This run uses the IHP SG13G2 PDK with a modified .lib file. The gates' delay, capacitance and power values were changed, so the results differ from those of the original IHP SG13G2. The other PDK files (.lef, .gds, wire RC) are unchanged.

--- config.mk ---
export PLATFORM = ihp-sg13g2
export DESIGN_NAME = sort_out_mc_if
export DESIGN_NICKNAME = d
export VERILOG_FILES = /design/src/rtl/sort_out_mc_if.sv
export SDC_FILE = /design/constraint.sdc
export NUM_CORES = 1
export LEC_CHECK = 0
export ABC_CLOCK_PERIOD_IN_PS = 1150
export BUFFER_PORTS_ARGS = -buffer_cell sg13g2_buf_2
export CORE_MARGIN = 17
export CORE_UTILIZATION = 35
export CTS_CLUSTER_DIAMETER = 100
export DETAILED_ROUTE_END_ITERATION = 10
export LIB_FILES = /design/modified/sg13g2_stdcell_typ_1p20V_25C.lib
export PLACE_DENSITY = 0.64
export SLEW_MARGIN = 15
export SYNTH_ARGS = -nofsm -noshare
export SYNTH_HDL_FRONTEND = slang
export SYNTH_SLANG_ARGS = --single-unit
--- constraint.sdc ---
create_clock -name src_clock -period 1.15 [get_ports src_clock]
set_input_delay 0.115 -clock src_clock [delete_from_list [all_inputs] [get_ports src_clock]]
set_output_delay 0.115 -clock src_clock [all_outputs]
set_load 0.005 [all_outputs]
--- src/rtl/sort_out_mc_if.sv ---
// sort_out_mc_if: multi-bank sorter output interface.
// Each bank's request is synchronized into src_clock, banks are served
// round-robin, and the RAM reads are streamed out through a 2-entry FIFO
// that absorbs sink backpressure.

// Per-bank request tracking: synchronizer, edge detect, pending, length, ack
module sort_out_mc_if_bank #(
   parameter int ADDR_WIDTH = 8
) (
   input  logic                  src_clock,
   input  logic                  src_reset,
   input  logic                  i_req,
   input  logic [ADDR_WIDTH-1:0] i_len,
   input  logic                  i_grant,
   input  logic                  i_done,
   output logic                  o_eligible,
   output logic                  o_ack,
   output logic [ADDR_WIDTH-1:0] o_len
);
   logic [2:0]            r_sync;
   logic                  r_req_d;
   logic                  r_pending;
   logic                  r_ack;
   logic [ADDR_WIDTH-1:0] r_len;
   logic                  w_rise;

   assign w_rise     = r_sync[2] & ~r_req_d;
   assign o_eligible = r_pending & ~r_ack;
   assign o_ack      = r_ack;
   assign o_len      = r_len;

   // Synchronize request, latch length on its rising edge, track ack
   always_ff @(posedge src_clock or posedge src_reset) begin
      if (src_reset) begin
         r_sync    <= '0;
         r_req_d   <= 1'b0;
         r_pending <= 1'b0;
         r_ack     <= 1'b0;
         r_len     <= '0;
      end else begin
         r_sync  <= {r_sync[1:0], i_req};
         r_req_d <= r_sync[2];
         if (i_grant)
            r_pending <= 1'b0;
         // a fresh edge wins over the grant that consumes the old request
         if (w_rise) begin
            r_pending <= 1'b1;
            r_len     <= i_len;
         end
         if (i_done)
            r_ack <= 1'b1;
         else if (!r_sync[2])
            r_ack <= 1'b0;
      end
   end
endmodule

module sort_out_mc_if #(
   parameter  int DATA_WIDTH = 16,
   parameter  int MAX_LENGTH = 256,
   parameter  int NUM_BANKS  = 2,
   localparam int ADDR_WIDTH = $clog2(MAX_LENGTH),
   localparam int BANK_WIDTH = (NUM_BANKS > 1) ? $clog2(NUM_BANKS) : 1
) (
   input  logic                             src_clock,
   input  logic                             src_reset,
   input  logic [NUM_BANKS-1:0]             snk_req,
   output logic [NUM_BANKS-1:0]             src_ack,
   input  logic [NUM_BANKS*ADDR_WIDTH-1:0]  tran_len,
   output logic [BANK_WIDTH+ADDR_WIDTH-1:0] buf_rdaddress,
   output logic                             buf_rden,
   input  logic [DATA_WIDTH-1:0]            buf_q,
   output logic [DATA_WIDTH-1:0]            src_data,
   output logic [BANK_WIDTH-1:0]            src_channel,
   output logic                             src_sop,
   output logic                             src_eop,
   output logic                             src_valid,
   input  logic                             src_ready
);
   typedef enum logic [1:0] {ST_IDLE, ST_READ, ST_DRAIN} state_t;

   state_t                                 r_state, w_next_state;
   logic [BANK_WIDTH-1:0]                  r_grant, r_ptr;
   logic [ADDR_WIDTH-1:0]                  r_offset;
   logic [NUM_BANKS-1:0]                   w_eligible;
   logic [NUM_BANKS-1:0][ADDR_WIDTH-1:0]   w_len;
   logic                                   w_any;
   logic [BANK_WIDTH-1:0]                  w_sel, w_idx;
   logic                                   w_start, w_issue, w_last, w_pop, w_push;
   logic [2:0]                             w_occ;
   logic                                   w_credit;

   // read tags travel alongside the 1-cycle RAM latency
   logic                                   r_rd_vld, r_rd_sop, r_rd_eop;
   logic [BANK_WIDTH-1:0]                  r_rd_ch;

   // 2-entry output FIFO
   logic [1:0][DATA_WIDTH-1:0]             r_fifo_data;
   logic [1:0]                             r_fifo_sop, r_fifo_eop;
   logic [1:0][BANK_WIDTH-1:0]             r_fifo_ch;
   logic                                   r_wr_ptr, r_rd_ptr;
   logic [1:0]                             r_count;
   logic                                   w_head_eop;

   for (genvar i = 0; i < NUM_BANKS; i++) begin : g_bank
      sort_out_mc_if_bank #(.ADDR_WIDTH(ADDR_WIDTH)) u_bank (
         .src_clock  (src_clock),
         .src_reset  (src_reset),
         .i_req      (snk_req[i]),
         .i_len      (tran_len[i*ADDR_WIDTH +: ADDR_WIDTH]),
         .i_grant    (w_start && (w_sel == BANK_WIDTH'(i))),
         .i_done     (w_pop && w_head_eop && (src_channel == BANK_WIDTH'(i))),
         .o_eligible (w_eligible[i]),
         .o_ack      (src_ack[i]),
         .o_len      (w_len[i])
      );
   end

   // Round-robin pick: first eligible bank at or after the pointer
   always_comb begin
      w_any = 1'b0;
      w_sel = '0;
      w_idx = '0;
      for (int k = 0; k < NUM_BANKS; k++) begin
         w_idx = BANK_WIDTH'((int'(r_ptr) + k) % NUM_BANKS);
         if (!w_any && w_eligible[w_idx]) begin
            w_any = 1'b1;
            w_sel = w_idx;
         end
      end
   end

   assign w_pop      = src_valid & src_ready;
   assign w_push     = r_rd_vld;
   assign w_head_eop = r_fifo_eop[r_rd_ptr];
   // occupancy after this cycle's pop, counting the read still in flight
   assign w_occ      = {1'b0, r_count} - {2'b0, w_pop} + {2'b0, r_rd_vld};
   assign w_credit   = (w_occ < 3'd2);
   assign w_last     = (r_offset == w_len[r_grant]);

   // Next-state and read-issue decode
   always_comb begin
      w_next_state = r_state;
      w_start      = 1'b0;
      w_issue      = 1'b0;
      case (r_state)
         ST_IDLE: begin
            if (w_any) begin
               w_start      = 1'b1;
               w_next_state = ST_READ;
            end
         end
         ST_READ: begin
            w_issue = w_credit;
            if (w_credit && w_last)
               w_next_state = ST_DRAIN;
         end
         ST_DRAIN: begin
            if (w_pop && w_head_eop)
               w_next_state = ST_IDLE;
         end
         default: w_next_state = ST_IDLE;
      endcase
   end

   assign buf_rden      = w_issue;
   assign buf_rdaddress = {r_grant, r_offset};

   // State register, grant/pointer latch and word offset counter
   always_ff @(posedge src_clock or posedge src_reset) begin
      if (src_reset) begin
         r_state  <= ST_IDLE;
         r_grant  <= '0;
         r_ptr    <= '0;
         r_offset <= '0;
      end else begin
         r_state <= w_next_state;
         if (w_start) begin
            r_grant  <= w_sel;
            r_ptr    <= BANK_WIDTH'((int'(w_sel) + 1) % NUM_BANKS);
            r_offset <= '0;
         end else if (w_issue && !w_last) begin
            r_offset <= r_offset + 1'b1;
         end
      end
   end

   // Tag each read so framing lines up with buf_q one cycle later
   always_ff @(posedge src_clock or posedge src_reset) begin
      if (src_reset) begin
         r_rd_vld <= 1'b0;
         r_rd_sop <= 1'b0;
         r_rd_eop <= 1'b0;
         r_rd_ch  <= '0;
      end else begin
         r_rd_vld <= w_issue;
         r_rd_sop <= (r_offset == '0);
         r_rd_eop <= w_last;
         r_rd_ch  <= r_grant;
      end
   end

   // Output FIFO: write on returning RAM data, read on accepted beat
   always_ff @(posedge src_clock or posedge src_reset) begin
      if (src_reset) begin
         r_fifo_data <= '0;
         r_fifo_sop  <= '0;
         r_fifo_eop  <= '0;
         r_fifo_ch   <= '0;
         r_wr_ptr    <= 1'b0;
         r_rd_ptr    <= 1'b0;
         r_count     <= '0;
      end else begin
         if (w_push) begin
            r_fifo_data[r_wr_ptr] <= buf_q;
            r_fifo_sop[r_wr_ptr]  <= r_rd_sop;
            r_fifo_eop[r_wr_ptr]  <= r_rd_eop;
            r_fifo_ch[r_wr_ptr]   <= r_rd_ch;
            r_wr_ptr              <= ~r_wr_ptr;
         end
         if (w_pop)
            r_rd_ptr <= ~r_rd_ptr;
         r_count <= r_count + {1'b0, w_push} - {1'b0, w_pop};
      end
   end

   assign src_valid   = (r_count != 2'd0);
   assign src_data    = r_fifo_data[r_rd_ptr];
   assign src_channel = r_fifo_ch[r_rd_ptr];
   assign src_sop     = src_valid & r_fifo_sop[r_rd_ptr];
   assign src_eop     = src_valid & r_fifo_eop[r_rd_ptr];
endmodule

--- ihp-sg13g2_excerpts/config.mk ---
# Some lines of ihp-sg13g2/config.mk
# A value set with ?= is a default, which the design's own settings replace.
export DONT_USE_CELLS += \
sg13g2_lgcp_1 \
sg13g2_sighold \
sg13g2_slgcp_1 \
sg13g2_dfrbp_2
export IO_PLACER_V ?= Metal2
export IO_PLACER_H ?= Metal3
export CORE_MARGIN ?= 17.5
export PLACE_DENSITY ?= 0.65
export MIN_ROUTING_LAYER    ?= Metal2
export MAX_ROUTING_LAYER    ?= Metal5
--- ihp-sg13g2_excerpts/tech.lef ---
# Some lines of ihp-sg13g2/lef/sg13g2_tech.lef
LAYER Metal1
  TYPE ROUTING ;
  DIRECTION HORIZONTAL ;
  PITCH 0.42 ;
  WIDTH 0.16 ;
END Metal1
LAYER Metal2
  TYPE ROUTING ;
  DIRECTION VERTICAL ;
  PITCH 0.48 ;
  WIDTH 0.20 ;
END Metal2
LAYER Metal3
  TYPE ROUTING ;
  DIRECTION HORIZONTAL ;
  PITCH 0.42 ;
  WIDTH 0.20 ;
END Metal3
LAYER Metal4
  TYPE ROUTING ;
  DIRECTION VERTICAL ;
  PITCH 0.48 ;
  WIDTH 0.20 ;
END Metal4
LAYER Metal5
  TYPE ROUTING ;
  DIRECTION HORIZONTAL ;
  PITCH 0.42 ;
  WIDTH 0.20 ;
END Metal5
# Some lines of ihp-sg13g2/lef/sg13g2_stdcell.lef
SITE CoreSite
  CLASS CORE ;
  SIZE 0.48 BY 3.78 ;
END CoreSite
--- ihp-sg13g2_excerpts/setRC.tcl ---
# Some lines of ihp-sg13g2/setRC.tcl
# Resistance in kohm and capacitance in pF, per um of wire. Final timing uses extracted values instead.
set_layer_rc -layer Metal2 -resistance 2.53519E-03 -capacitance 1.69121E-04
set_layer_rc -layer Metal3 -resistance 1.54329E-03 -capacitance 1.82832E-04
set_layer_rc -layer Metal4 -resistance 6.31424E-04 -capacitance 1.66454E-04
set_layer_rc -layer Metal5 -resistance 6.84051E-04 -capacitance 8.57431E-05
set_wire_rc -signal -resistance 2.07259E-03 -capacitance 1.73072E-04
set_wire_rc -clock -resistance 2.48603E-03 -capacitance 1.44812E-04
--- ihp-sg13g2_excerpts/modified/cells.lib ---
/* modified .lib: these are not the original PDK's values */
/* Excerpt of the modified library that the flow read. Cells: for some kinds of gate, the type with
   the most total area after synthesis (run 1). It also covers part of the worst setup path after
   layout (run 1). Delay tables are given for some arcs of that path, cut to the rows and columns
   near its slews and loads. Where several tables fit an arc's edges, the slowest sets its delay;
   tables that set no delay on this path are left out. The other tables are samples, cut to their
   first index points. Other cells, attributes and tables are omitted. */
/* /design/modified/sg13g2_stdcell_typ_1p20V_25C.lib (modified) */
library (sg13g2_stdcell_typ_1p20V_25C) {
  delay_model : table_lookup;
  capacitive_load_unit (1,pf);
  leakage_power_unit : "1pW";
  time_unit : "1ns";
  voltage_unit : "1V";
  input_threshold_pct_fall : 50;
  input_threshold_pct_rise : 50;
  nom_voltage : 1.2;
  output_threshold_pct_fall : 50;
  output_threshold_pct_rise : 50;
  slew_lower_threshold_pct_fall : 20;
  slew_lower_threshold_pct_rise : 20;
  slew_upper_threshold_pct_fall : 80;
  slew_upper_threshold_pct_rise : 80;
  power_lut_template (POWER_7x7ds1) {
    variable_1 : input_transition_time;
    variable_2 : total_output_net_capacitance;
  }
  lu_table_template (TIMING_DELAY_7x7ds1) {
    variable_1 : input_net_transition;
    variable_2 : total_output_net_capacitance;
  }
  power_lut_template (passive_POWER_7x1ds1) {
    variable_1 : input_transition_time;
  }
  cell (sg13g2_a21oi_1) {
    area : 9.072;
    cell_leakage_power : 106.464;
    pin (Y) {
      direction : "output";
      function : "!((A1*A2)+B1)";
      timing () {
        related_pin : "A1";
        timing_sense : negative_unate;
        timing_type : combinational;
        cell_rise (TIMING_DELAY_7x7ds1) {
          index_1 ("0.0186, 0.0966");
          index_2 ("0.001, 0.0234, 0.039");
          values ( \
            "0.0539467, 0.205508, 0.309046", \
            "0.083545, 0.242836, 0.346862" \
          );
        }
      }
    }
    pin (A1) {
      direction : "input";
      capacitance : 0.00213988;
    }
    pin (A2) {
      direction : "input";
      capacitance : 0.00216514;
    }
    pin (B1) {
      direction : "input";
      capacitance : 0.00204359;
    }
  }
  cell (sg13g2_and2_1) {
    area : 9.072;
    cell_leakage_power : 96.327;
    pin (X) {
      direction : "output";
      function : "(A*B)";
      timing () {
        related_pin : "A";
        timing_sense : positive_unate;
        timing_type : combinational;
        cell_rise (TIMING_DELAY_7x7ds1) {
          index_1 ("0.0186, 0.0966, 0.174");
          index_2 ("0.001, 0.0234");
          values ( \
            "0.0603307, 0.122925", \
            "0.0896234, 0.153103", \
            "0.108846, 0.173077" \
          );
        }
      }
    }
    pin (A) {
      direction : "input";
      capacitance : 0.00165266;
    }
    pin (B) {
      direction : "input";
      capacitance : 0.00164848;
    }
  }
  cell (sg13g2_buf_1) {
    area : 7.2576;
    cell_leakage_power : 87.1504;
    pin (X) {
      direction : "output";
      function : "A";
    }
    pin (A) {
      direction : "input";
      capacitance : 0.00167491;
    }
  }
  cell (sg13g2_buf_8) {
    area : 23.5872;
    pin (X) {
      direction : "output";
      function : "A";
      timing () {
        related_pin : "A";
        timing_sense : positive_unate;
        timing_type : combinational;
        cell_rise (TIMING_DELAY_7x7ds1) {
          index_1 ("0.0186, 0.0966, 0.174");
          index_2 ("0.001, 0.1872, 0.312");
          values ( \
            "0.0681619, 0.157027, 0.210545", \
            "0.114288, 0.204588, 0.257924", \
            "0.144297, 0.236992, 0.290214" \
          );
        }
      }
    }
    pin (A) {
      direction : "input";
      capacitance : 0.00633868;
    }
  }
  cell (sg13g2_dfrbpq_1) {
    area : 48.9888;
    cell_leakage_power : 306.31;
    pin (Q) {
      direction : "output";
      function : "IQ";
    }
    pin (CLK) {
      direction : "input";
      capacitance : 0.00199417;
      internal_power () {
        rise_power (passive_POWER_7x1ds1) {
          index_1 ("0.0186, 0.0966, 0.174");
          values ( \
            "0.0127038, 0.0122596, 0.0122899" \
          );
        }
      }
    }
    pin (D) {
      direction : "input";
      capacitance : 0.00102213;
    }
    pin (RESET_B) {
      direction : "input";
      capacitance : 0.0036624;
    }
    ff (IQ,IQN) {
      clear : "RESET_B'";
      clocked_on : "CLK";
      next_state : "D";
    }
  }
  cell (sg13g2_dfrbpq_2) {
    area : 50.8032;
    pin (Q) {
      direction : "output";
      function : "IQ";
      timing () {
        related_pin : "CLK";
        timing_sense : non_unate;
        timing_type : rising_edge;
        cell_rise (TIMING_DELAY_7x7ds1) {
          index_1 ("0.0186, 0.0966, 0.174");
          index_2 ("0.001, 0.0468");
          values ( \
            "0.150731, 0.215321", \
            "0.184525, 0.249107", \
            "0.207644, 0.27221" \
          );
        }
      }
    }
    pin (CLK) {
      direction : "input";
      capacitance : 0.00200092;
    }
    pin (D) {
      direction : "input";
      capacitance : 0.00102476;
    }
    pin (RESET_B) {
      direction : "input";
      capacitance : 0.00369412;
    }
    ff (IQ,IQN) {
      clear : "RESET_B'";
      clocked_on : "CLK";
      next_state : "D";
    }
  }
  cell (sg13g2_inv_1) {
    area : 5.4432;
    cell_leakage_power : 44.7323;
    pin (Y) {
      direction : "output";
      function : "!(A)";
      timing () {
        related_pin : "A";
        timing_sense : negative_unate;
        timing_type : combinational;
        cell_rise (TIMING_DELAY_7x7ds1) {
          index_1 ("0.0186, 0.0966, 0.174");
          index_2 ("0.001, 0.0234");
          values ( \
            "0.0172743, 0.0713134", \
            "0.0334601, 0.106998", \
            "0.0415458, 0.135265" \
          );
        }
      }
    }
    pin (A) {
      direction : "input";
      capacitance : 0.00217926;
    }
  }
  cell (sg13g2_mux2_1) {
    area : 18.144;
    cell_leakage_power : 214.315;
    pin (X) {
      direction : "output";
      function : "(!S*A0)+(S*A1)";
      timing () {
        related_pin : "S";
        timing_sense : negative_unate;
        timing_type : combinational;
        when : "(A0 * !A1)";
        cell_fall (TIMING_DELAY_7x7ds1) {
          index_1 ("0.0186, 0.0966");
          index_2 ("0.001, 0.0234, 0.039");
          values ( \
            "0.176031, 0.259949, 0.30583", \
            "0.21843, 0.302256, 0.348292" \
          );
        }
      }
      internal_power () {
        related_pin : "S";
        rise_power (POWER_7x7ds1) {
          index_1 ("0.0186, 0.0966");
          index_2 ("0.001, 0.0234");
          values ( \
            "0.0145228, 0.0151318", \
            "0.0143767, 0.0149548" \
          );
        }
      }
    }
    pin (A0) {
      direction : "input";
      capacitance : 0.00222444;
    }
    pin (A1) {
      direction : "input";
      capacitance : 0.00230769;
    }
    pin (S) {
      direction : "input";
      capacitance : 0.00404025;
    }
  }
  cell (sg13g2_nand2b_1) {
    area : 9.072;
    cell_leakage_power : 108.039;
    pin (Y) {
      direction : "output";
      function : "!(!A_N*B)";
    }
    pin (A_N) {
      direction : "input";
      capacitance : 0.00177132;
    }
    pin (B) {
      direction : "input";
      capacitance : 0.00239004;
    }
  }
  cell (sg13g2_nand4_1) {
    area : 10.8864;
    pin (Y) {
      direction : "output";
      function : "!(A*B*C*D)";
      timing () {
        related_pin : "A";
        timing_sense : negative_unate;
        timing_type : combinational;
        cell_fall (TIMING_DELAY_7x7ds1) {
          index_1 ("0.0186, 0.0966, 0.174");
          index_2 ("0.001, 0.0234, 0.039");
          values ( \
            "0.0445709, 0.184244, 0.279798", \
            "0.0649614, 0.210211, 0.306123", \
            "0.0793283, 0.236141, 0.332657" \
          );
        }
      }
    }
    pin (A) {
      direction : "input";
      capacitance : 0.00226811;
    }
    pin (B) {
      direction : "input";
      capacitance : 0.00237817;
    }
    pin (C) {
      direction : "input";
      capacitance : 0.00239297;
    }
    pin (D) {
      direction : "input";
      capacitance : 0.00236948;
    }
  }
  cell (sg13g2_nor4_1) {
    area : 10.8864;
    cell_leakage_power : 58.8595;
    pin (Y) {
      direction : "output";
      function : "!(A+B+C+D)";
      timing () {
        related_pin : "A";
        timing_sense : negative_unate;
        timing_type : combinational;
        cell_rise (TIMING_DELAY_7x7ds1) {
          index_1 ("0.0186, 0.0966");
          index_2 ("0.001, 0.0234");
          values ( \
            "0.120505, 0.397906", \
            "0.146807, 0.42502" \
          );
        }
      }
    }
    pin (A) {
      direction : "input";
      capacitance : 0.00218033;
    }
    pin (B) {
      direction : "input";
      capacitance : 0.00219219;
    }
    pin (C) {
      direction : "input";
      capacitance : 0.0021698;
    }
    pin (D) {
      direction : "input";
      capacitance : 0.00206779;
    }
  }
  cell (sg13g2_o21ai_1) {
    area : 9.072;
    cell_leakage_power : 107.644;
    pin (Y) {
      direction : "output";
      function : "!((A1+A2)*B1)";
      timing () {
        related_pin : "A2";
        timing_sense : negative_unate;
        timing_type : combinational;
        cell_rise (TIMING_DELAY_7x7ds1) {
          index_1 ("0.0186, 0.0966, 0.174");
          index_2 ("0.001, 0.0234");
          values ( \
            "0.0456174, 0.168764", \
            "0.06856, 0.196554", \
            "0.0846628, 0.2237" \
          );
        }
      }
    }
    pin (A1) {
      direction : "input";
      capacitance : 0.00252866;
    }
    pin (A2) {
      direction : "input";
      capacitance : 0.00250545;
    }
    pin (B1) {
      direction : "input";
      capacitance : 0.00240722;
    }
  }
  cell (sg13g2_or4_1) {
    area : 14.5152;
    cell_leakage_power : 85.6352;
    pin (X) {
      direction : "output";
      function : "(A+B+C+D)";
      timing () {
        related_pin : "D";
        timing_sense : positive_unate;
        timing_type : combinational;
        cell_fall (TIMING_DELAY_7x7ds1) {
          index_1 ("0.0186, 0.0966");
          index_2 ("0.001, 0.0234");
          values ( \
            "0.130867, 0.211518", \
            "0.154916, 0.235896" \
          );
        }
      }
    }
    pin (A) {
      direction : "input";
      capacitance : 0.00256197;
    }
    pin (B) {
      direction : "input";
      capacitance : 0.00247218;
    }
    pin (C) {
      direction : "input";
      capacitance : 0.00243975;
    }
    pin (D) {
      direction : "input";
      capacitance : 0.00235847;
    }
  }
  cell (sg13g2_xnor2_1) {
    area : 14.5152;
    cell_leakage_power : 97.3835;
    pin (Y) {
      direction : "output";
      function : "!(A^B)";
      timing () {
        related_pin : "B";
        timing_sense : non_unate;
        timing_type : combinational;
        cell_rise (TIMING_DELAY_7x7ds1) {
          index_1 ("0.0186, 0.0966");
          index_2 ("0.001, 0.0234, 0.039");
          values ( \
            "0.037712, 0.144168, 0.216186", \
            "0.0603513, 0.172978, 0.245229" \
          );
        }
      }
      internal_power () {
        related_pin : "B";
        rise_power (POWER_7x7ds1) {
          index_1 ("0.0186, 0.0966");
          index_2 ("0.001, 0.0234, 0.039");
          values ( \
            "0.00851149, 0.00847611, 0.00828301", \
            "0.00815069, 0.00831938, 0.00827839" \
          );
        }
      }
    }
    pin (A) {
      direction : "input";
      capacitance : 0.00449743;
    }
    pin (B) {
      direction : "input";
      capacitance : 0.00407065;
    }
  }
}
(results with the modified .lib)
# == Cells and area after synthesis (run 1), for the excerpt's cell types ==
# synth_cell_usage
lib_cell,count,area_um2
dfrbpq_1,86,4213.0
mux2_1,87,1578.5
xnor2_1,10,145.2
o21ai_1,11,99.8
nor4_1,9,98.0
nand2b_1,9,81.6
buf_1,9,65.3
inv_1,12,65.3
and2_1,7,63.5
a21oi_1,5,45.4
nand4_1,3,32.7
buf_8,1,23.6
or4_1,1,14.5
types not in the excerpt (13),46,422.8
total,296,6949.2

# == Cell delays on the worst setup path of the routed design (run 1) ==
# Loads are pin plus wire capacitance. Wire resistance can move a delay away from a plain table lookup.
# layout_launch
kind,reg2reg
launch_clk_at_ns,0.3095
# layout_path_arcs
lib_cell,arc,edge_in_out,input_wire_delay_ns,input_transition_ns,fanout,output_load_pF,cell_delay_ns,out_arrival_ns
dfrbpq_2,CLK->Q,rise->rise,0.0000,0.0318,2,0.0153,0.1765,0.4860
buf_8,A->X,rise->rise,0.0001,0.0397,4,0.0214,0.0904,0.5764
mux2_1,S->X,rise->fall,0.0002,0.0301,1,0.0091,0.2125,0.7891
xnor2_1,B->Y,fall->rise,0.0001,0.0646,1,0.0067,0.0788,0.8681
nand4_1,A->Y,rise->fall,0.0001,0.0706,2,0.0112,0.1234,0.9915
buf_8,A->X,fall->fall,0.0001,0.1218,8,0.0348,0.1468,1.1384
buf_1,A->X,fall->fall,0.0007,0.0382,1,0.0035,0.0818,1.2209
or4_1,D->X,fall->fall,0.0000,0.0263,2,0.0052,0.1484,1.3694
o21ai_1,A2->Y,fall->rise,0.0000,0.0445,1,0.0021,0.0593,1.4287
# layout_path_end
t_arrival_ns,1.4287
required_ns,1.3541
slack_ns,-0.0746

(results with the modified .lib)
==> results of run 1 <==
metal layers:
metal | track usage | part of all wire
Metal2 | 0.1263 | 0.50
Metal3 | 0.09515 | 0.49
Metal4 | 0 | 0.0097
Metal5 | 0 | 0
power groups by stage:
stage               clock network [mW]  logic (mW)  registers, mW
floorplan                            0        2.61           6.45
global placement                     0        3.43           6.55
detailed placement                   0        3.46           6.58
CTS                               2.84        3.68           6.56
global route                      2.97        4.02           6.65
finish                            2.79        3.73           6.56
flip-flops by register name, indices dropped and copies added (netlist names):
register / flops
r_fifo_data: 32
r_rd_vld: 1
r_rd_eop: 1
r_fifo_eop: 2
r_wr_ptr: 1
g_bank.u_bank.r_pending: 2
r_fifo_ch: 2
r_grant: 1
r_offset: 8
r_rd_ch: 1
r_rd_sop: 1
g_bank.u_bank.o_ack: 2
g_bank.u_bank.r_req_d: 2
r_ptr: 1
r_fifo_sop: 2
r_state: 2
r_rd_ptr: 1
g_bank.u_bank.o_len: 16
r_count: 2
g_bank.u_bank.r_sync: 6
through the flow:
step	utilization	hold WS (ns)	setup slack, ns
finish	0.4720	0.01731	-0.07459
global route	0.4720	0.0006491	-0.1547
CTS	0.4606	0.000009159	-0.05432
detailed placement	0.4052	0.1642	-0.1207
global placement	0.4052	0.1648	-0.05939
floorplan	-	0.1440	0.05831
cell families after synthesis:
family / share of synthesized area
compound gates: 0.02637
xor+xnor: 0.02298
buf+inv: 0.03029
flops: 0.6063
mux: 0.2272
simple gates: 0.08695
critical path: stages (launching register included):
cell and delay, ns:
dfrbpq_2 0.18, buf_8 0.09, mux2_1 0.21, xnor2_1 0.08, nand4_1 0.12, buf_8 0.15
buf_1 0.08, or4_1 0.15, o21ai_1 0.06
cells in the mapped netlist, drive strengths merged:
master  count
xnor2      10
inv        12
dfrbpq     86
nor4        9
mux2       87
xor2        1
nand3       4
or3         1
nor3        3
nand2       9
nor2       12
and2        7
or4         1
nand4       3
nor2b       6
a21o        3
buf        15
and4        1
or2         1
a21oi       5
nand2b      9
o21ai      11
path summary, 6_finish.rpt:
kind                       slack [ns]                                     to                            startpoint
max                             -0.07                 r_state[1]$_DFFE_PP0P_                   r_grant$_DFFE_PP0P_
min                              0.02  g_bank[0].u_bank.o_len[0]$_DFFE_PP0P_                           tran_len[0]
max reg2reg                     -0.07                 r_state[1]$_DFFE_PP0P_                   r_grant$_DFFE_PP0P_
min reg2reg                      0.17   g_bank[1].u_bank.r_sync[2]$_DFF_PP0_  g_bank[1].u_bank.r_sync[1]$_DFF_PP0_
max in group asynchronous        0.21             r_fifo_data[0]$_DFFE_PP0P_                             src_reset
min in group asynchronous        0.48     g_bank[0].u_bank.o_ack$_DFFE_PP0P_                             src_reset
area by class of cell:
class | instances | area share
clock buffer | 17 | 0.08323
clock inverter | 10 | 0.006046
inverter | 12 | 0.007457
multi-input combinational | 183 | 0.2836
sequential | 86 | 0.4684
timing repair buffer | 130 | 0.1513
timing repair:
item	in CTS	in global routing
hold endpoints to repair	9	14
gates resized for setup	18	6
hold buffers	9	9
setup buffers	0	4
setup endpoints to repair	28	24
pin swaps	4	3
==> results.json, run 1 <==
{
  "syn_nets": 333,
  "dieWidth_um": 174.9,
  "cts.reportedPaths.clkPinSlew_ns": 0.03,
  "cp-end-kind": "flip-flop",
  "power.switching_mw": 2.157,
  "tritoncts": "built",
  "firstDrtPassIters": 4,
  "whs_path_depth": 2,
  "synthTopCellsByArea": "dfrbpq_1 (61%), mux2_1 (23%), xnor2_1 (2.1%)",
  "drc": 0,
  "start_kind": "flip-flop",
  "clock_path_buffers": 2,
  "grt_overflow": 0,
  "tightest_slew_ns": 0.2918,
  "finalPower_mw": 13.08,
  "dp.cells": 389,
  "grt_pass1_wl_mm": 18.80,
  "vias_per_cell": 5.733,
  "synth_top_area_cell": "dfrbpq_1",
  "hold_viol_final": 0,
  "antenna_found_initial": 0,
  "gr-usage-all-layers": 0.05457,
  "final-instance-count-excl-fill": 438,
  "drive_gt1_frac": 0.2466,
  "power_frac_comb": 0.285,
  "p_per_area_nw_per_um2": 1453,
  "root_buffer": "buf_8",
  "crit_type": "flip-flop to flip-flop",
  "antennaDiodeCount": 0,
  "regArea_um2": 4217,
  "worst_slack_ns": -0.07459,
  "fmax_ghz": 0.8166,
  "place_hpwl_mm": 8.957,
  "synth_area_um2": 6949,
  "ys_warn_count": 1,
  "power.internal_mw": 10.92,
  "initial_core_util": 0.3643,
  "place_congestion": 0.5152,
  "fillers": 1063,
  "wl_metal4_um": 115,
  "wl_per_cell_um": 27.16,
  "htree_levels": 4,
  "area_growth_pct": 29.56,
  "num_rows": 36,
  "multiInputGateArea_um2": 2553,
  "crit_fanout": 8,
  "grt_setup_unrepaired": "true",
  "max_slew_margin": 0.8836,
  "worstSkewPairLatency_ns": 0.32,
  "crit_arrival_ns": 1.43,
  "swShare": 0.1650,
  "fin_crit_sh": 1.065,
  "ys_types": 26,
  "drv_fanout": 1,
  "wirelength_mm": 11.90,
  "violations": "fanout limit, setup timing",
  "synthCells": 296,
  "fin_setup_tns_ns": -0.6333,
  "ir_worst_vdd_uv": 9205,
  "cts_buffers": 17,
  "metal2_length_mm": 5.993,
  "outcome": "complete, but fails checks",
  "maxCapViolations": 0,
  "num_vias": 2511,
  "tap_cells": 0,
  "core_area_um2": 19070,
  "wl_metal3_mm": 5.787,
  "slew_violations": 0,
  "layout_commonest_cell": "mux2_1",
  "antenna_left": 0,
  "ios": 69,
  "final_cell_mix": "mux2_1 (86), dfrbpq_1 (84), buf_2 (75), buf_1 (31), inv_1 (21)",
  "synth_top_area_frac": 0.6063,
  "avgSynthCellArea_um2": 23.48,
  "grt_max_degree": 17,
  "pwr-share-clk": 0.214,
  "fin_area_um2": 9003,
  "worstPathRequired_ns": 1.35,
  "hp-class": "primary input to flip-flop",
  "seq_power_share": 0.501,
  "finalNetCount": 467,
  "numPortBuffers": 68,
  "min_period_ns": 1.225,
  "grt_pass1_vias": 2771,
  "die_area_um2": 30590,
  "final-setup-viol-count": 10,
  "ys_seq_elements": 86,
  "leakage_nw": 683.2,
  "die_y_um": 174.9,
  "drtIter0Drc": 166,
  "placed_area_um2": 7728,
  "fin_skew_ns": 0.01016,
  "reg2reg_depth": 8,
  "ys_seq_area_frac": 0.6063,
  "clock-sinks": 86
}
No activity file was read; power rests on OpenSTA's default activity.
==> run 2, diff against run 1 <==
- SETUP_SLACK_MARGIN: not set -> 0.1
(results with the modified .lib)
==> results.json, run 2 (synthesized netlist as in run 1, its figures left out) <==
{
  "cp-end-kind": "flip-flop",
  "core_area_um2": 19070,
  "rrSetupSlack_ns": -0.08,
  "hold_viol_final": 0,
  "grt_setup_unrepaired": "true",
  "wl_metal4_um": 114,
  "min_period_ns": 1.235,
  "fin_area_um2": 9097,
  "fmax_ghz": 0.8100,
  "clock-sinks": 86,
  "cp_slowest_cell": "mux2_1",
  "worstPathRequired_ns": 1.36,
  "placed_area_um2": 7740,
  "reg2reg_depth": 7,
  "antennaDiodeCount": 0,
  "final-instance-count-excl-fill": 452,
  "gr-usage-all-layers": 0.05623,
  "dp_slack_ns": -0.1231,
  "crit_fanout": 7,
  "cts_buffers": 17,
  "tightest_slew_ns": 0.2737,
  "ios": 69,
  "grt_pass1_wl_mm": 19.50,
  "tap_cells": 0,
  "dp.cells": 390,
  "ir_worst_vdd_uv": 20530,
  "crit_arrival_ns": 1.44,
  "grt_pass1_vias": 2918,
  "num_rows": 36,
  "wl_metal3_mm": 6.226,
  "maxCapViolations": 0,
  "routed.top_layer": "Metal4",
  "leakage_nw": 679.0,
  "slew_violations": 0,
  "grt_max_degree": 17,
  "drc": 0,
  "cp_cell_sequence": "buf_8 > mux2_1 > xnor2_1 > nand4_1 > buf_8 > o21ai_1 > mux2_1",
  "max_slew_margin": 0.8908,
  "outcome": "complete, but fails checks",
  "tritoncts": "built",
  "final-setup-viol-count": 10,
  "fin_skew_ns": 0.007784,
  "antenna_left": 0,
  "start_kind": "flip-flop",
  "antenna_found_initial": 0,
  "firstDrtPassIters": 4,
  "worstSkewPairLatency_ns": 0.32,
  "metal2_length_mm": 6.153,
  "final_cell_mix": "mux2_1 (87), dfrbpq_1 (81), buf_2 (77), buf_1 (46), inv_1 (20)",
  "clock_path_buffers": 2,
  "dieWidth_um": 174.9,
  "place_hpwl_mm": 9.043,
  "hp-class": "primary input to flip-flop",
  "die_y_um": 174.9,
  "numPortBuffers": 68,
  "die_area_um2": 30590,
  "vias_per_cell": 5.810,
  "largest_reg_flops": 32,
  "drtIter0Drc": 195,
  "finalNetCount": 481,
  "critPathLaunch": "r_grant$_DFFE_PP0P_",
  "num_vias": 2626,
  "grt_overflow": 0,
  "fin_crit_sh": 1.073,
  "violations": "fanout limit, setup timing",
  "wl_per_cell_um": 27.64,
  "initial_core_util": 0.3643,
  "area_growth_pct": 30.91,
  "r2r-end": "r_offset[0]$_DFFE_PP0P_",
  "htree_levels": 4,
  "crit_type": "flip-flop to flip-flop",
  "layout_commonest_cell": "mux2_1",
  "top_register": "r_fifo_data",
  "r2r_start": "r_grant$_DFFE_PP0P_",
  "wirelength_mm": 12.50,
  "critPathCapture": "r_offset[0]$_DFFE_PP0P_",
  "slowest_delay_ns": 0.22,
  "fillers": 1049,
  "root_buffer": "buf_8",
  "place_congestion": 0.5138,
  "worst_slack_ns": -0.08452,
  "cts.reportedPaths.clkPinSlew_ns": 0.03,
  "drive_gt1_frac": 0.2633,
  "p_per_area_nw_per_um2": 1459,
  "drv_fanout": 1
}
[run 2: changes by cell type in the layout (fill, tap and decap cells not counted), moves of 2 or more]
| cell | delta |
|---|---|
| dfrbpq_1 | -3 |
| nand2_1 | -2 |
| buf_8 | +4 |
| buf_1 | +15 |
| buf_2 | +2 |
| dfrbpq_2 | +3 |
| dlygate4sd3_1 | -6 |
| nand2_2 | +2 |
[run 2: cell type report]
type | instances | area, µm² | area share
sequential | 86 | 4222 | 0.4641
multi-input combinational | 183 | 2562 | 0.2816
timing repair buffer | 144 | 1441 | 0.1584
clock buffer | 17 | 749.3 | 0.08237
inverter | 12 | 68.95 | 0.007579
clock inverter | 10 | 54.43 | 0.005983
[run 2: metrics by stage]
step,util,hold WS (ns),setup TNS (ns),power [mW]
3_5_place_dp,0.4058,0.1642,-1.017,10.06
6_report,0.4770,0.01393,-0.5947,13.27
5_1_grt,0.4770,0.002671,-1.424,13.83
4_1_cts,0.4669,0.0001323,-0.6515,13.25
2_1_floorplan,-,0.1440,0,9.063
3_3_place_gp,0.4058,0.1646,-0.6231,9.990
[run 2: what timing repair did]
item	4_1_cts	5_1_grt
gates resized for setup	24	7
setup endpoints to repair	30	33
endpoints found under the hold margin	8	4
hold buffers	8	4
pin swaps	12	13
setup buffers	8	15
[run 2: routing by layer]
metal	vias up	GRT usage
Metal5	-	0
Metal1	1407	-
Metal4	0	0.001179
Metal2	1203	0.1275
Metal3	16	0.09921
[run 2: power by group]
part	total, mW	internal, mW	switching (mW)
Sequential	6.57	6.19	0.377
Combinational	3.90	2.80	1.10
Clock	2.81	2.05	0.756
[run 2: worst min-delay path by stage]
stage,from,end,slack [ns],depth (start not counted)
2_1_floorplan,snk_req[0],g_bank[0].u_bank.r_sync[0]$_DFF_PP0_,0.14,0
3_3_place_gp,g_bank[0].u_bank.r_sync[1]$_DFF_PP0_,g_bank[0].u_bank.r_sync[2]$_DFF_PP0_,0.16,0
3_5_place_dp,g_bank[1].u_bank.r_sync[0]$_DFF_PP0_,g_bank[1].u_bank.r_sync[1]$_DFF_PP0_,0.16,0
4_1_cts,tran_len[8],g_bank[1].u_bank.o_len[0]$_DFFE_PP0P_,0.0001,2
5_1_grt,tran_len[12],g_bank[1].u_bank.o_len[4]$_DFFE_PP0P_,0.003,2
6_report,tran_len[6],g_bank[0].u_bank.o_len[6]$_DFFE_PP0P_,0.01,2
[run 2: critical path, delay by kind of cell, from the launching register on]
family,cells,cell delay [ns]
flops,1,0.18
xor+xnor,1,0.06
buf+inv,2,0.25
simple gates,1,0.14
compound gates,1,0.08
mux,2,0.42
==> run 3, diff against run 2 <==
- ABC_CLOCK_PERIOD_IN_PS: 1150 -> 1350
- PLACE_DENSITY: 0.64 -> 0.62
- clock period: 1.15 -> 1.35 ns (I/O delays scaled with it)
(results with the modified .lib)
==> results.json, run 3 (synthesized netlist as in run 1, its figures left out) <==
{
  "outcome": "complete, but fails checks",
  "violations": "fanout limit",
  "firstDrtPassIters": 4,
  "postCtsSetupBuffers": 0,
  "leakage_nw": 698.2,
  "maxCapViolations": 0,
  "dieWidth_um": 174.9,
  "max_slew_margin": 0.8907,
  "layout_commonest_cell": "mux2_1",
  "drtIter0Drc": 89,
  "final_cell_mix": "mux2_1 (87), dfrbpq_1 (84), buf_2 (72), buf_1 (26), inv_1 (22)",
  "antennaDiodeCount": 0,
  "hold_viol_final": 0,
  "ios": 69,
  "cp_top_family": "multiplexers",
  "p_per_area_nw_per_um2": 1275,
  "fin_setup_tns_ns": 0,
  "fillers": 1097,
  "grt_max_degree": 17,
  "regArea_um2": 4217,
  "critPathBufInv": 2,
  "die_area_um2": 30590,
  "crit_cells": 7,
  "finalPower_mw": 10.96,
  "reg2reg_depth": 7,
  "cts_buffers": 17,
  "area_growth_pct": 23.68,
  "numPortBuffers": 68,
  "crit_arrival_ns": 1.43,
  "largest_reg_flops": 32,
  "fmax_ghz": 0.8158,
  "tritoncts": "built",
  "fin_crit_sh": 0.9080,
  "min_period_ns": 1.226,
  "worst_slack_ns": 0.1242,
  "hp-class": "primary input to flip-flop",
  "cp-end-kind": "flip-flop",
  "ir_worst_vdd_uv": 13060,
  "wl_per_cell_um": 28.43,
  "multiInputGateArea_um2": 2533,
  "worstPathRequired_ns": 1.55,
  "fin_skew_ns": 0.006151,
  "grt_setup_unrepaired": "true",
  "cp_slowest_cell": "mux2_1",
  "place_congestion": 0.5116,
  "initial_core_util": 0.3643,
  "slew_violations": 0,
  "drv_fanout": 1,
  "tap_cells": 0,
  "top_register": "r_fifo_data",
  "vias_per_cell": 6.046,
  "slowest_delay_ns": 0.22,
  "clock-sinks": 86,
  "dp_slack_ns": 0.04583,
  "crit_fanout": 7,
  "finalNetCount": 442,
  "grt_pass1_vias": 2818,
  "grt_overflow": 0,
  "core_area_um2": 19070,
  "cts.reportedPaths.clkPinSlew_ns": 0.03,
  "final-setup-viol-count": 0,
  "crit_type": "flip-flop to flip-flop",
  "htree_levels": 4,
  "start_kind": "flip-flop",
  "die_y_um": 174.9,
  "grt_pass1_wl_mm": 18.62,
  "num_rows": 36,
  "worstSkewPairLatency_ns": 0.32,
  "tightest_slew_ns": 0.2741,
  "root_buffer": "buf_8",
  "wirelength_mm": 11.74,
  "drive_gt1_frac": 0.2349,
  "place_hpwl_mm": 8.866,
  "num_vias": 2497,
  "drc": 0,
  "crit_path_frequent_cell": "mux2_1",
  "cp_cell_sequence": "buf_8 > mux2_1 > xnor2_1 > nand4_1 > buf_2 > o21ai_1 > mux2_1",
  "whs_path_depth": 2,
  "clock_path_buffers": 2,
  "antenna_found_initial": 0,
  "antenna_left": 0,
  "gr-usage-all-layers": 0.05412
}
==> run 3: what timing repair did <==
item                       in CTS  in global routing
pin swaps                       0                  3
gates resized for setup        10                  3
hold endpoints to repair        3                  0
hold buffers                    3                  0
setup endpoints to repair      26                 25
==> run 3: layout make-up <==
| class | instances | share of cell area |
|---|---|---|
| multi-input cells | 183 | 0.2947 |
| inverters | 12 | 0.007600 |
| flip-flops and latches | 86 | 0.4906 |
| clock buffers | 17 | 0.08719 |
| clock inverters | 10 | 0.006333 |
| repair buffers | 105 | 0.1136 |
==> run 3: worst paths after layout <==
check	start	end	slack, ns
worst max-delay path	r_grant$_DFFE_PP0P_	r_offset[7]$_DFFE_PP0P_	0.12
worst min-delay path	tran_len[10]	g_bank[1].u_bank.o_len[2]$_DFFE_PP0P_	0.03
worst max register to register	r_grant$_DFFE_PP0P_	r_offset[7]$_DFFE_PP0P_	0.12
worst min register to register	g_bank[1].u_bank.r_sync[0]$_DFF_PP0_	g_bank[1].u_bank.r_sync[1]$_DFF_PP0_	0.17
max in group asynchronous	src_reset	g_bank[1].u_bank.o_len[1]$_DFFE_PP0P_	0.71
min in group asynchronous	src_reset	r_count[0]$_DFF_PP0_	0.09
==> run 3: power by group <==
part           switching [mW]  internal [mW]
logic                   0.830           2.14
clock network           0.654           1.75
registers               0.322           5.26
==> run 3: worst reg2reg max path: stages (launching register included) <==
cell and delay, ns:
dfrbpq_2 0.18, buf_8 0.09, mux2_1 0.21, xnor2_1 0.06, nand4_1 0.11, buf_2 0.16, o21ai_1 0.08, mux2_1 0.22
==> run 3: metrics by stage <==
| step | hold slack [ns] | area, µm² | utilization | instances |
|---|---|---|---|---|
| after floorplan | 0.1636 | 6949 | - | 296 |
| after global placement | 0.1641 | 7673 | 0.4023 | 383 |
| after detailed placement | 0.1644 | 7673 | 0.4023 | 383 |
| after CTS | 0.01203 | 8577 | 0.4497 | 413 |
| after global routing | 0.004321 | 8595 | 0.4506 | 413 |
| final | 0.03143 | 8595 | 0.4506 | 413 |
==> run 3: layer usage <==
layer | up-vias | wire length (µm) | global-route usage
Metal1 | 1329 | - | -
Metal2 | 1136 | 5705 | 0.1221
Metal3 | 32 | 5902 | 0.09684
Metal4 | 0 | 133 | 0
Metal5 | - | 0 | 0
